$ cat src/rtl/fifo_burst_reader_pkg.sv
// Shared types and constants for the FIFO burst reader.
package fifo_burst_reader_pkg;

   typedef enum logic [1:0] {
      IDLE,
      RUN,
      DRAIN
   } rd_state_t;

   localparam int SKID_DEPTH = 2;

endpackage

$ cat src/rtl/fifo_burst_reader_skid2.sv
// Two-entry output buffer with a last-beat sideband; head drives the stream.
module stream_skid2
   import fifo_burst_reader_pkg::*;
#(
   parameter int DATA_WIDTH = 8
) (
   input  logic                  clk,
   input  logic                  rst,
   input  logic                  push,
   input  logic [DATA_WIDTH-1:0] push_data,
   input  logic                  push_last,
   input  logic                  pop,
   output logic [1:0]            occ,
   output logic                  valid,
   output logic [DATA_WIDTH-1:0] data,
   output logic                  last
);

   logic [1:0]            occ_q, occ_d;
   logic [DATA_WIDTH-1:0] hd_q, hd_d;
   logic [DATA_WIDTH-1:0] td_q, td_d;
   logic                  hl_q, hl_d;
   logic                  tl_q, tl_d;
   logic                  pop_ok;
   logic                  push_ok;
   logic                  full;

   assign full    = (occ_q == 2'(SKID_DEPTH));
   assign pop_ok  = pop && (occ_q != 2'd0);
   assign push_ok = push && (!full || pop_ok);

   // Head keeps its old contents when emptied so idle data holds steady.
   always_comb begin
      occ_d = occ_q;
      hd_d  = hd_q;
      hl_d  = hl_q;
      td_d  = td_q;
      tl_d  = tl_q;
      unique case ({push_ok, pop_ok})
         2'b10: begin
            if (occ_q == 2'd0) begin
               hd_d = push_data;
               hl_d = push_last;
            end else begin
               td_d = push_data;
               tl_d = push_last;
            end
            occ_d = occ_q + 2'd1;
         end
         2'b01: begin
            if (full) begin
               hd_d = td_q;
               hl_d = tl_q;
            end
            occ_d = occ_q - 2'd1;
         end
         2'b11: begin
            if (full) begin
               hd_d = td_q;
               hl_d = tl_q;
               td_d = push_data;
               tl_d = push_last;
            end else begin
               hd_d = push_data;
               hl_d = push_last;
            end
         end
         default: begin
         end
      endcase
   end

   always_ff @(posedge clk or posedge rst) begin
      if (rst) begin
         occ_q <= 2'd0;
         hd_q  <= '0;
         hl_q  <= 1'b0;
         td_q  <= '0;
         tl_q  <= 1'b0;
      end else begin
         occ_q <= occ_d;
         hd_q  <= hd_d;
         hl_q  <= hl_d;
         td_q  <= td_d;
         tl_q  <= tl_d;
      end
   end

   assign occ   = occ_q;
   assign valid = (occ_q != 2'd0);
   assign data  = hd_q;
   assign last  = valid && hl_q;

endmodule

$ cat src/rtl/fifo_burst_reader.sv
// Pops exactly len words from a registered-output FIFO and streams them out.
module fifo_burst_reader
   import fifo_burst_reader_pkg::*;
#(
   parameter int DATA_WIDTH = 8,
   parameter int LEN_WIDTH  = 8
) (
   input  logic                  clk,
   input  logic                  rst,
   input  logic                  start,
   input  logic [LEN_WIDTH-1:0]  len,
   output logic                  busy,
   output logic                  done,
   output logic                  fifo_rden,
   input  logic [DATA_WIDTH-1:0] fifo_data,
   input  logic                  fifo_empty,
   output logic                  m_valid,
   input  logic                  m_ready,
   output logic [DATA_WIDTH-1:0] m_data,
   output logic                  m_last
);

   rd_state_t            state_q, state_d;
   logic [LEN_WIDTH-1:0] rd_cnt_q, rd_cnt_d;
   logic [LEN_WIDTH-1:0] beat_cnt_q, beat_cnt_d;
   logic                 inflight_q, inflight_d;
   logic                 done_q, done_d;
   logic [1:0]           occ;
   logic                 pop;
   logic                 cap_last;
   logic [2:0]           fill;

   assign pop  = m_valid && m_ready;
   assign fill = {1'b0, occ} + {2'b0, inflight_q} - {2'b0, pop};

   // Fill counts words already promised to the buffer after this edge.
   assign fifo_rden = (state_q == RUN) && (rd_cnt_q != '0) &&
                      !fifo_empty && (fill < 3'(SKID_DEPTH));

   assign inflight_d = fifo_rden;
   assign cap_last   = inflight_q && (rd_cnt_q == '0);

   stream_skid2 #(
      .DATA_WIDTH(DATA_WIDTH)
   ) u_skid (
      .clk      (clk),
      .rst      (rst),
      .push     (inflight_q),
      .push_data(fifo_data),
      .push_last(cap_last),
      .pop      (pop),
      .occ      (occ),
      .valid    (m_valid),
      .data     (m_data),
      .last     (m_last)
   );

   always_comb begin
      state_d    = state_q;
      rd_cnt_d   = rd_cnt_q;
      beat_cnt_d = beat_cnt_q;
      done_d     = 1'b0;
      if (fifo_rden) begin
         rd_cnt_d = rd_cnt_q - LEN_WIDTH'(1);
      end
      if (pop && (beat_cnt_q != '0)) begin
         beat_cnt_d = beat_cnt_q - LEN_WIDTH'(1);
      end
      unique case (state_q)
         IDLE: begin
            if (start) begin
               if (len == '0) begin
                  done_d = 1'b1;
               end else begin
                  rd_cnt_d   = len;
                  beat_cnt_d = len;
                  state_d    = RUN;
               end
            end
         end
         RUN: begin
            if (fifo_rden && (rd_cnt_q == LEN_WIDTH'(1))) begin
               state_d = DRAIN;
            end
         end
         DRAIN: begin
            if (pop && (beat_cnt_q == LEN_WIDTH'(1))) begin
               state_d = IDLE;
               done_d  = 1'b1;
            end
         end
         default: state_d = IDLE;
      endcase
   end

   always_ff @(posedge clk or posedge rst) begin
      if (rst) begin
         state_q    <= IDLE;
         rd_cnt_q   <= '0;
         beat_cnt_q <= '0;
         inflight_q <= 1'b0;
         done_q     <= 1'b0;
      end else begin
         state_q    <= state_d;
         rd_cnt_q   <= rd_cnt_d;
         beat_cnt_q <= beat_cnt_d;
         inflight_q <= inflight_d;
         done_q     <= done_d;
      end
   end

   assign busy = (state_q != IDLE);
   assign done = done_q;

endmodule

$ cat config.mk
export PLATFORM = asap7
export DESIGN_NAME = fifo_burst_reader
export DESIGN_NICKNAME = d
export VERILOG_FILES = /design/src/rtl/fifo_burst_reader_pkg.sv /design/src/rtl/fifo_burst_reader_skid2.sv /design/src/rtl/fifo_burst_reader.sv
export SDC_FILE = /design/constraint.sdc
export NUM_CORES = 1
export LEC_CHECK = 0
export BUFFER_PORTS_ARGS = -buffer_cell BUFx3_ASAP7_75t_R
export CAP_MARGIN = 15
export CORE_ASPECT_RATIO = 1.1
export CORE_UTILIZATION = 60
export CORNER = BC
export CTS_CLUSTER_DIAMETER = 50
export DETAILED_ROUTE_END_ITERATION = 7
export PLACE_DENSITY = 0.95
export SKIP_CTS_REPAIR_TIMING = 1
export SLEW_MARGIN = 30
export SYNTH_ARGS = -nofsm -noshare
export SYNTH_HDL_FRONTEND = slang
export SYNTH_SLANG_ARGS = --single-unit
$ cat constraint.sdc
# times in ps, capacitances in fF
create_clock -name clk -period 500 [get_ports clk]
set_input_delay 100 -clock clk [delete_from_list [all_inputs] [get_ports clk]]
set_output_delay 100 -clock clk [all_outputs]
set_load 1 [all_outputs]
==> results of run 1 <==
cells in the mapped netlist (6+ instances only):
cell	number	area [sq um]
DFFASRHQNx1	40	15.2
INVx1	25	1.09
NAND2x1	25	2.19
AO21x1	15	1.31
OA21x2	15	1.53
OA211x2	13	1.52
AND3x1	10	0.875
AO22x1	7	0.919
AND2x2	6	0.525
AO32x1	6	0.700
BUFx6f	6	0.875
OR3x1	6	0.525
layer usage:
metal	GRT usage (%)	vias up	share of wire, %
M7	0	-	0
M6	0	0	0
M5	3.31	0	5.4
M4	2.45	31	10
M3	15.9	144	51
M2	18.3	1234	33
M1	-	882	-
per-stage QoR:
step	power [mW]	setup WS, ps	hold slack, ps	utilization (%)
CTS	0.196	169	42.2	73.4
detailed placement	0.135	177	41.9	72.1
global placement	0.134	178	40.3	71.4
finish	0.196	164	42.8	73.4
global route	0.201	157	43.4	73.4
floorplan	0.123	180	39.2	-
state kept, by name (all words and copies together), names as in the netlist:
signal,flops
u_skid.occ,2
done,1
rd_cnt_q,8
state_q,2
beat_cnt_q,8
u_skid.hl_q,1
u_skid.data,8
inflight_q,1
u_skid.tl_q,1
u_skid.td_q,8
kinds of logic (layout without fill, tap and decap cells):
family                    count (synthesis)  after routing  synth area share (%)
DFF                                      40             40                  45.8
xor gates and xnor gates                  5              5                  2.51
buffers and inverters                    38             68                  7.62
and+or+nand+nor                          73             73                  20.9
AOI/OAI and AO/OA                        69             69                  23.0
other                                     1             40                 0.132
worst max path at each step:
stage	from	to	slack, ps	cells past startpoint
after CTS	u_skid.occ[0]	fifo_rden	169	4
final	u_skid.occ[0]	fifo_rden	164	4
after global placement	m_ready	fifo_rden	178	5
after detailed placement	m_ready	fifo_rden	177	5
after floorplan	m_ready	fifo_rden	180	6
after global routing	u_skid.occ[0]	fifo_rden	157	4
layout make-up:
type,instances,area (sq um)
multi-input combinational,147,15.4
sequential,40,15.2
fill,278,14.1
timing repair buffer,35,3.24
tie,40,1.75
tap,56,1.63
inverter,25,1.09
clock buffer,8,0.685
report_power, final:
part	leakage [nW]	total [mW]	switching [mW]	internal, mW
Combinational	15.4	0.0290	0.0137	0.0153
Clock	0.457	0.0638	0.0363	0.0275
Sequential	4.74	0.103	0.00472	0.0986
==> reports/qor.txt, run 1 <==
Status = complete, no violations
P&R area growth vs syn = 17.6%
Die Width = 9.08 um
Critical path class = reg -> out
WL/cell = 1.57 um
N_diodes = 0
Clock Latency Late Sink = 38 ps
Clk_skew = 3.16 ps
Die footprint = 88.9 sq um
Post-Route WL = 552 um
Top delay family on crit path = flip-flops
Crit path max fanout = 23
DRC errors left = 0
Final net count = 315
Synthesized cell area = 33.1 sq um
Worst Tran Pin Value = 89.9 ps
Critical Path Source Type = flip-flop
Vias in the first global route = 2153
Fmax = 2980 MHz
RSZ-0062 raised after global routing = false
Share of layout cells above drive strength 1 = 31.2%
Initial Util = 62.4%
Hold Path Class = reg -> reg
Min cycle time layout = 336 ps
Commonest cells after routing, fill and taps aside = DFFASRHQNx1, TIEHIx1, BUFx3
Clk pin slew, worst setup/hold paths = 24 ps
Synth Flop Type = DFFASRHQNx1
Yosys warns = 1
Peak VDD IR = 1.26 mV
Root Driver = BUFx2
Largest net degree at the start of global routing = 24
Clk sink count = 40
Row cnt = 28
Final ANT Viol Nets = 0
CTS Buffer Depth = 2
Hold Path Cell Cnt = 1
Total CTS buffers = 5
CP peak stage delay = 73 ps
Register bit count reported by yosys = 40
Crit path arrival time = 236 ps
Total congestion overflow = 0
M2 Wirelength = 184 um
Drt initial violations = 52
Die Y = 9.79 um
Post-synth cell types = 32
IO Pins = 34
Drt pass-1 iters = 3
H-tree Lvls = 2
Vias per cell = 6.53
Finished Cell Area = 38.9 sq um
Hold path start = u_skid.hl_q
Asr flop ratio synth = 100%
M4 WL = 55 um
Setup TNS = 0 ps
Slew headroom = 71.9%
Slew Viols, Final = 0
Cell breakdown of the critical path = NAND2x1, OA21x2, AND3x1, BUFx3
Required time of the critical path = 400 ps
Pwr dens = 5040 nW/um^2
Count of final setup violators = 0
Final worst path period share = 67.2%
Placed Cells incl. Taps = 343
Port-buffer cells = 33
P_leak = 20.6 nW
Reg2reg end = rd_cnt_q[1]
Worst path buffer plus inverter count = 1
R2r worst-path depth = 5
GRT Overall Usage = 8.11%
Finished Layout Cells = 351
Syn Area/Cell = 0.147 sq um
First-pass GRT wire length = 929 um
Seq/Total Area, Yosys = 45.8%
Syn Inst Count = 226
Via count = 2291
CTS tree = done
Max Cap Viol = 0
Slowest-stage cell, CP = DFFASRHQNx1
Worst R2R Setup Slack = 256 ps
GP Congestion = 0.542
Core area = 53.1 sq um
Dpl hpwl = 438 um
Worst Setup End Kind = output port
Final hold violations = 0
Hold EP = u_skid.hl_q
DP Area = 38.3 sq um
Worst r2r src = u_skid.occ[0]
Routed length on M3 = 282 um
Note: power is estimated with default switching activity, not from simulation.
==> inputs of run 2 (changes only) <==
CORE_UTILIZATION = 52   (was 60)
PLACE_DENSITY = 0.88   (was 0.95)
clock period = 270 ps   (was 500 ps; I/O delays follow)
==> reports/qor.txt, run 2 (synthesized netlist as in run 1, its figures left out) <==
Die footprint = 99.6 sq um
Slew headroom = 68.1%
Worst r2r src = u_skid.occ[0]
Worst Setup End Kind = output port
Share of layout cells above drive strength 1 = 31.2%
Max layer used = M5
WL/cell = 1.56 um
Setup WS post-layout = 11.9 ps
Via count = 2288
R2r worst-path depth = 5
Fmax = 3870 MHz
Critical Path Source Type = flip-flop
CP peak stage delay = 73 ps
CTS tree = done
Die Y = 10.4 um
Clock Latency Late Sink = 39 ps
Largest net degree at the start of global routing = 41
N_diodes = 0
Critical path class = reg -> out
DRC errors left = 0
Cell breakdown of the critical path = AO21x1, AND3x1, AND3x1, BUFx3
H-tree Lvls = 2
Post-Route WL = 553 um
Setup TNS = 0 ps
Placed Cells incl. Taps = 347
Status = complete, no violations
Most used cell, CP = AND3x1
Clk_skew = 4.17 ps
Max Cap Viol = 0
Top delay family on crit path = flip-flops
Final net count = 315
Vias in the first global route = 2046
DP Area = 38.2 sq um
Routed length on M3 = 266 um
CTS Buffer Depth = 2
Fill count = 312
Slew Viols, Final = 0
P&R area growth vs syn = 18.4%
Final hold violations = 0
Port-buffer cells = 33
Clk pin slew, worst setup/hold paths = 26 ps
Peak VDD IR = 2.97 mV
Worst path buffer plus inverter count = 1
Pwr dens = 10300 nW/um^2
Drt pass-1 iters = 3
Hold EP = beat_cnt_q[2]
Hold Path Class = in -> reg
Final ANT Viol Nets = 0
Reg2reg end = beat_cnt_q[5]
Worst Tran Pin Value = 102 ps
Slowest-stage cell, CP = DFFASRHQNx1
Vias per cell = 6.45
Crit path max fanout = 10
Total congestion overflow = 0
Hold Path Cell Cnt = 2
IO Pins = 34
RSZ-0062 raised after global routing = false
Core area = 61.2 sq um
Row cnt = 30
Hold WS = 25.8 ps
Die Width = 9.61 um
Crit path arrival time = 204 ps
Required time of the critical path = 216 ps
Drt initial violations = 27
Clk sink count = 40
Total CTS buffers = 5
Hold path start = len[2]
Finished Layout Cells = 355
GRT Overall Usage = 7.21%
Finished Cell Area = 39.2 sq um
GP Congestion = 0.561
Min cycle time layout = 258 ps
Commonest cells after routing, fill and taps aside = DFFASRHQNx1, TIEHIx1, BUFx3
Count of final setup violators = 0
M2 Wirelength = 202 um
Dpl hpwl = 419 um
Final worst path period share = 95.6%
P_leak = 20.9 nW
Dpl ws = 55.5 ps
Initial Util = 54.1%
First-pass GRT wire length = 921 um
Root Driver = BUFx2
Worst R2R Setup Slack = 49 ps
M4 WL = 62 um
run 2: cell type report:
class / count / area (sq um) / share of cell area (%)
clock buffers: 8 / 1.01 / 2.57
inverters: 25 / 1.09 / 2.79
tie cells: 40 / 1.75 / 4.46
flip-flops and latches: 40 / 15.2 / 38.7
well taps: 60 / 1.75 / 4.46
multi-input cells: 147 / 15.4 / 39.2
repair buffers: 35 / 3.06 / 7.81
run 2: how the worst max path moves through the flow:
stage / start / endpoint / slack [ps] / depth (start not counted)
2_1_floorplan: m_ready / fifo_rden / 42 / 6
3_3_place_gp: u_skid.occ[0] / beat_cnt_q[5] / 57 / 5
3_5_place_dp: u_skid.occ[0] / beat_cnt_q[5] / 56 / 5
4_1_cts: u_skid.occ[0] / fifo_rden / 12 / 4
5_1_grt: u_skid.occ[0] / fifo_rden / 5 / 4
6_report: u_skid.occ[0] / fifo_rden / 12 / 4
run 2: where the power goes:
part           internal, mW  switching [mW]
combinational        0.0269          0.0250
clock                0.0916          0.0708
sequential            0.183         0.00862
total                 0.301           0.104
run 2: through the flow:
stage               utilization (%)  power [mW]
detailed placement             62.4       0.248
global placement               62.4       0.248
finish                         64.0       0.406
CTS                            64.0       0.407
floorplan                         -       0.228
global route                   64.0       0.417
run 2: metal layers:
layer  up-vias  global-route usage, %
M5           0                   2.69
M1         882                      -
M2        1238                   17.0
M4          24                   2.66
M3         144                   13.4
M6           0                      0
M7           -                      0
==> inputs of run 3 (changes only) <==
CORE_ASPECT_RATIO = unset   (was 1.1)
CORE_UTILIZATION = 30   (was 52)
PLACE_DENSITY = 0.6   (was 0.88)
clock period = 320 ps   (was 270 ps; I/O delays follow)
==> reports/qor.txt, run 3 (synthesized netlist as in run 1, its figures left out) <==
Final hold violations = 0
Row cnt = 38
Peak VDD IR = 2.03 mV
Hold Path Class = in -> reg
Finished Cell Area = 39.3 sq um
Fmax = 3640 MHz
Hold WS = 35.7 ps
Initial Util = 30.8%
Slew Viols, Final = 0
Min cycle time layout = 274 ps
Status = complete, no violations
First-pass GRT wire length = 1020 um
CTS Buffer Depth = 2
RSZ-0062 raised after global routing = false
R2r worst-path depth = 5
Commonest cells after routing, fill and taps aside = DFFASRHQNx1, TIEHIx1, BUFx3
Hold path start = len[7]
Core area = 107 sq um
Reg2reg end = beat_cnt_q[5]
Via count = 2307
Crit path launch = u_skid.occ[0]
Pwr dens = 7890 nW/um^2
Die Width = 12.5 um
Fill count = 541
Sw power = 0.0873 mW
Final Power = 0.310 mW
M4 WL = 36 um
Setup TNS = 0 ps
Clk sink count = 40
Clk_skew = 3.96 ps
Clock Latency Late Sink = 39 ps
Count of final setup violators = 0
Critical path class = reg -> out
Worst Setup End Kind = output port
Vias in the first global route = 2197
GP Congestion = 0.522
Hold Path Cell Cnt = 2
P_leak = 20.5 nW
Total CTS buffers = 5
Post-layout util = 36.6%
Max Cap Viol = 0
Critical Path Source Type = flip-flop
CTS tree = done
Seq. cell area = 15.2 sq um
Die Y = 12.5 um
DP Area = 38.7 sq um
Int Pwr = 0.223 mW
H-tree Lvls = 2
Worst r2r src = u_skid.occ[0]
Comb pwr share = 14.2%
M2 Wirelength = 241 um
P&R area growth vs syn = 18.8%
DRC errors left = 0
Port-buffer cells = 33
Drt pass-1 iters = 3
Setup crit end = fifo_rden
Clock share of power = 33.8%
Dpl hpwl = 451 um
Sw Ratio = 28.1%
Root Driver = BUFx2
Drt initial violations = 39
Worst Tran Pin Value = 99.6 ps
Largest net degree at the start of global routing = 41
Crit path arrival time = 210 ps
Post-Route WL = 616 um
Final worst path period share = 85.8%
Worst R2R Setup Slack = 100 ps
Sequential power share = 52.0%
N_diodes = 0
Final ANT Viol Nets = 0
IO Pins = 34
Area occupied by multi-input gates = 15.4 sq um
Die footprint = 156 sq um
Routed length on M3 = 301 um
Share of layout cells above drive strength 1 = 31.0%
Vias per cell = 6.24
GRT Overall Usage = 5.15%
Total congestion overflow = 0
WL/cell = 1.66 um
Clk pin slew, worst setup/hold paths = 26 ps
Final net count = 315
Required time of the critical path = 256 ps
Slew headroom = 68.9%
Crit path max fanout = 10
## run 3: changes by cell type in the layout (fill, tap and decap cells not counted), sizes merged
cell / delta
BUF: -1
## run 3: worst max-delay path, cell delays in order (launching register included)
cell and delay [ps]:
DFFASRHQNx1 73, NAND2x1 24, OA21x2 32, AND3x1 26, BUFx3 14
## run 3: power by group through the flow
stage / registers [mW] / clock network (mW) / logic [mW]
2_1_floorplan: 0.165 / 0 / 0.0275
3_3_place_gp: 0.166 / 0 / 0.0441
3_5_place_dp: 0.166 / 0 / 0.0441
4_1_cts: 0.161 / 0.108 / 0.0443
5_1_grt: 0.162 / 0.113 / 0.0469
6_report: 0.161 / 0.105 / 0.0441
## run 3: per-layer routing
layer	global-route usage [%]	share of wire (%)	vias up
M6	0	0	0
M5	2.45	5.8	0
M4	1.38	5.8	31
M2	11.4	39	1297
M1	-	-	880
M3	10.1	49	99
M7	0	0	-
## run 3: through the flow
stage / setup WS, ps / std cells
6_report: 45.5 / 370
5_1_grt: 35.5 / 370
3_5_place_dp: 89.3 / 363
4_1_cts: 43.5 / 370
2_1_floorplan: 72.4 / 265
3_3_place_gp: 89.8 / 363
## run 3: worst min path at each step
stage                     to  slack, ps
2_1_floorplan    u_skid.hl_q         39
3_3_place_gp     u_skid.hl_q         41
3_5_place_dp     u_skid.hl_q         41
4_1_cts          rd_cnt_q[7]         34
5_1_grt        beat_cnt_q[5]         32
6_report         rd_cnt_q[7]         36
## run 3: layout make-up
type / instances / share of cell area [%]
Clock buffer: 7 / 1.70
Timing Repair Buffer: 35 / 7.78
Tie cell: 40 / 4.45
Inverter: 25 / 2.78
Multi-Input combinational cell: 147 / 39.1
Sequential cell: 40 / 38.5
Tap cell: 76 / 5.63
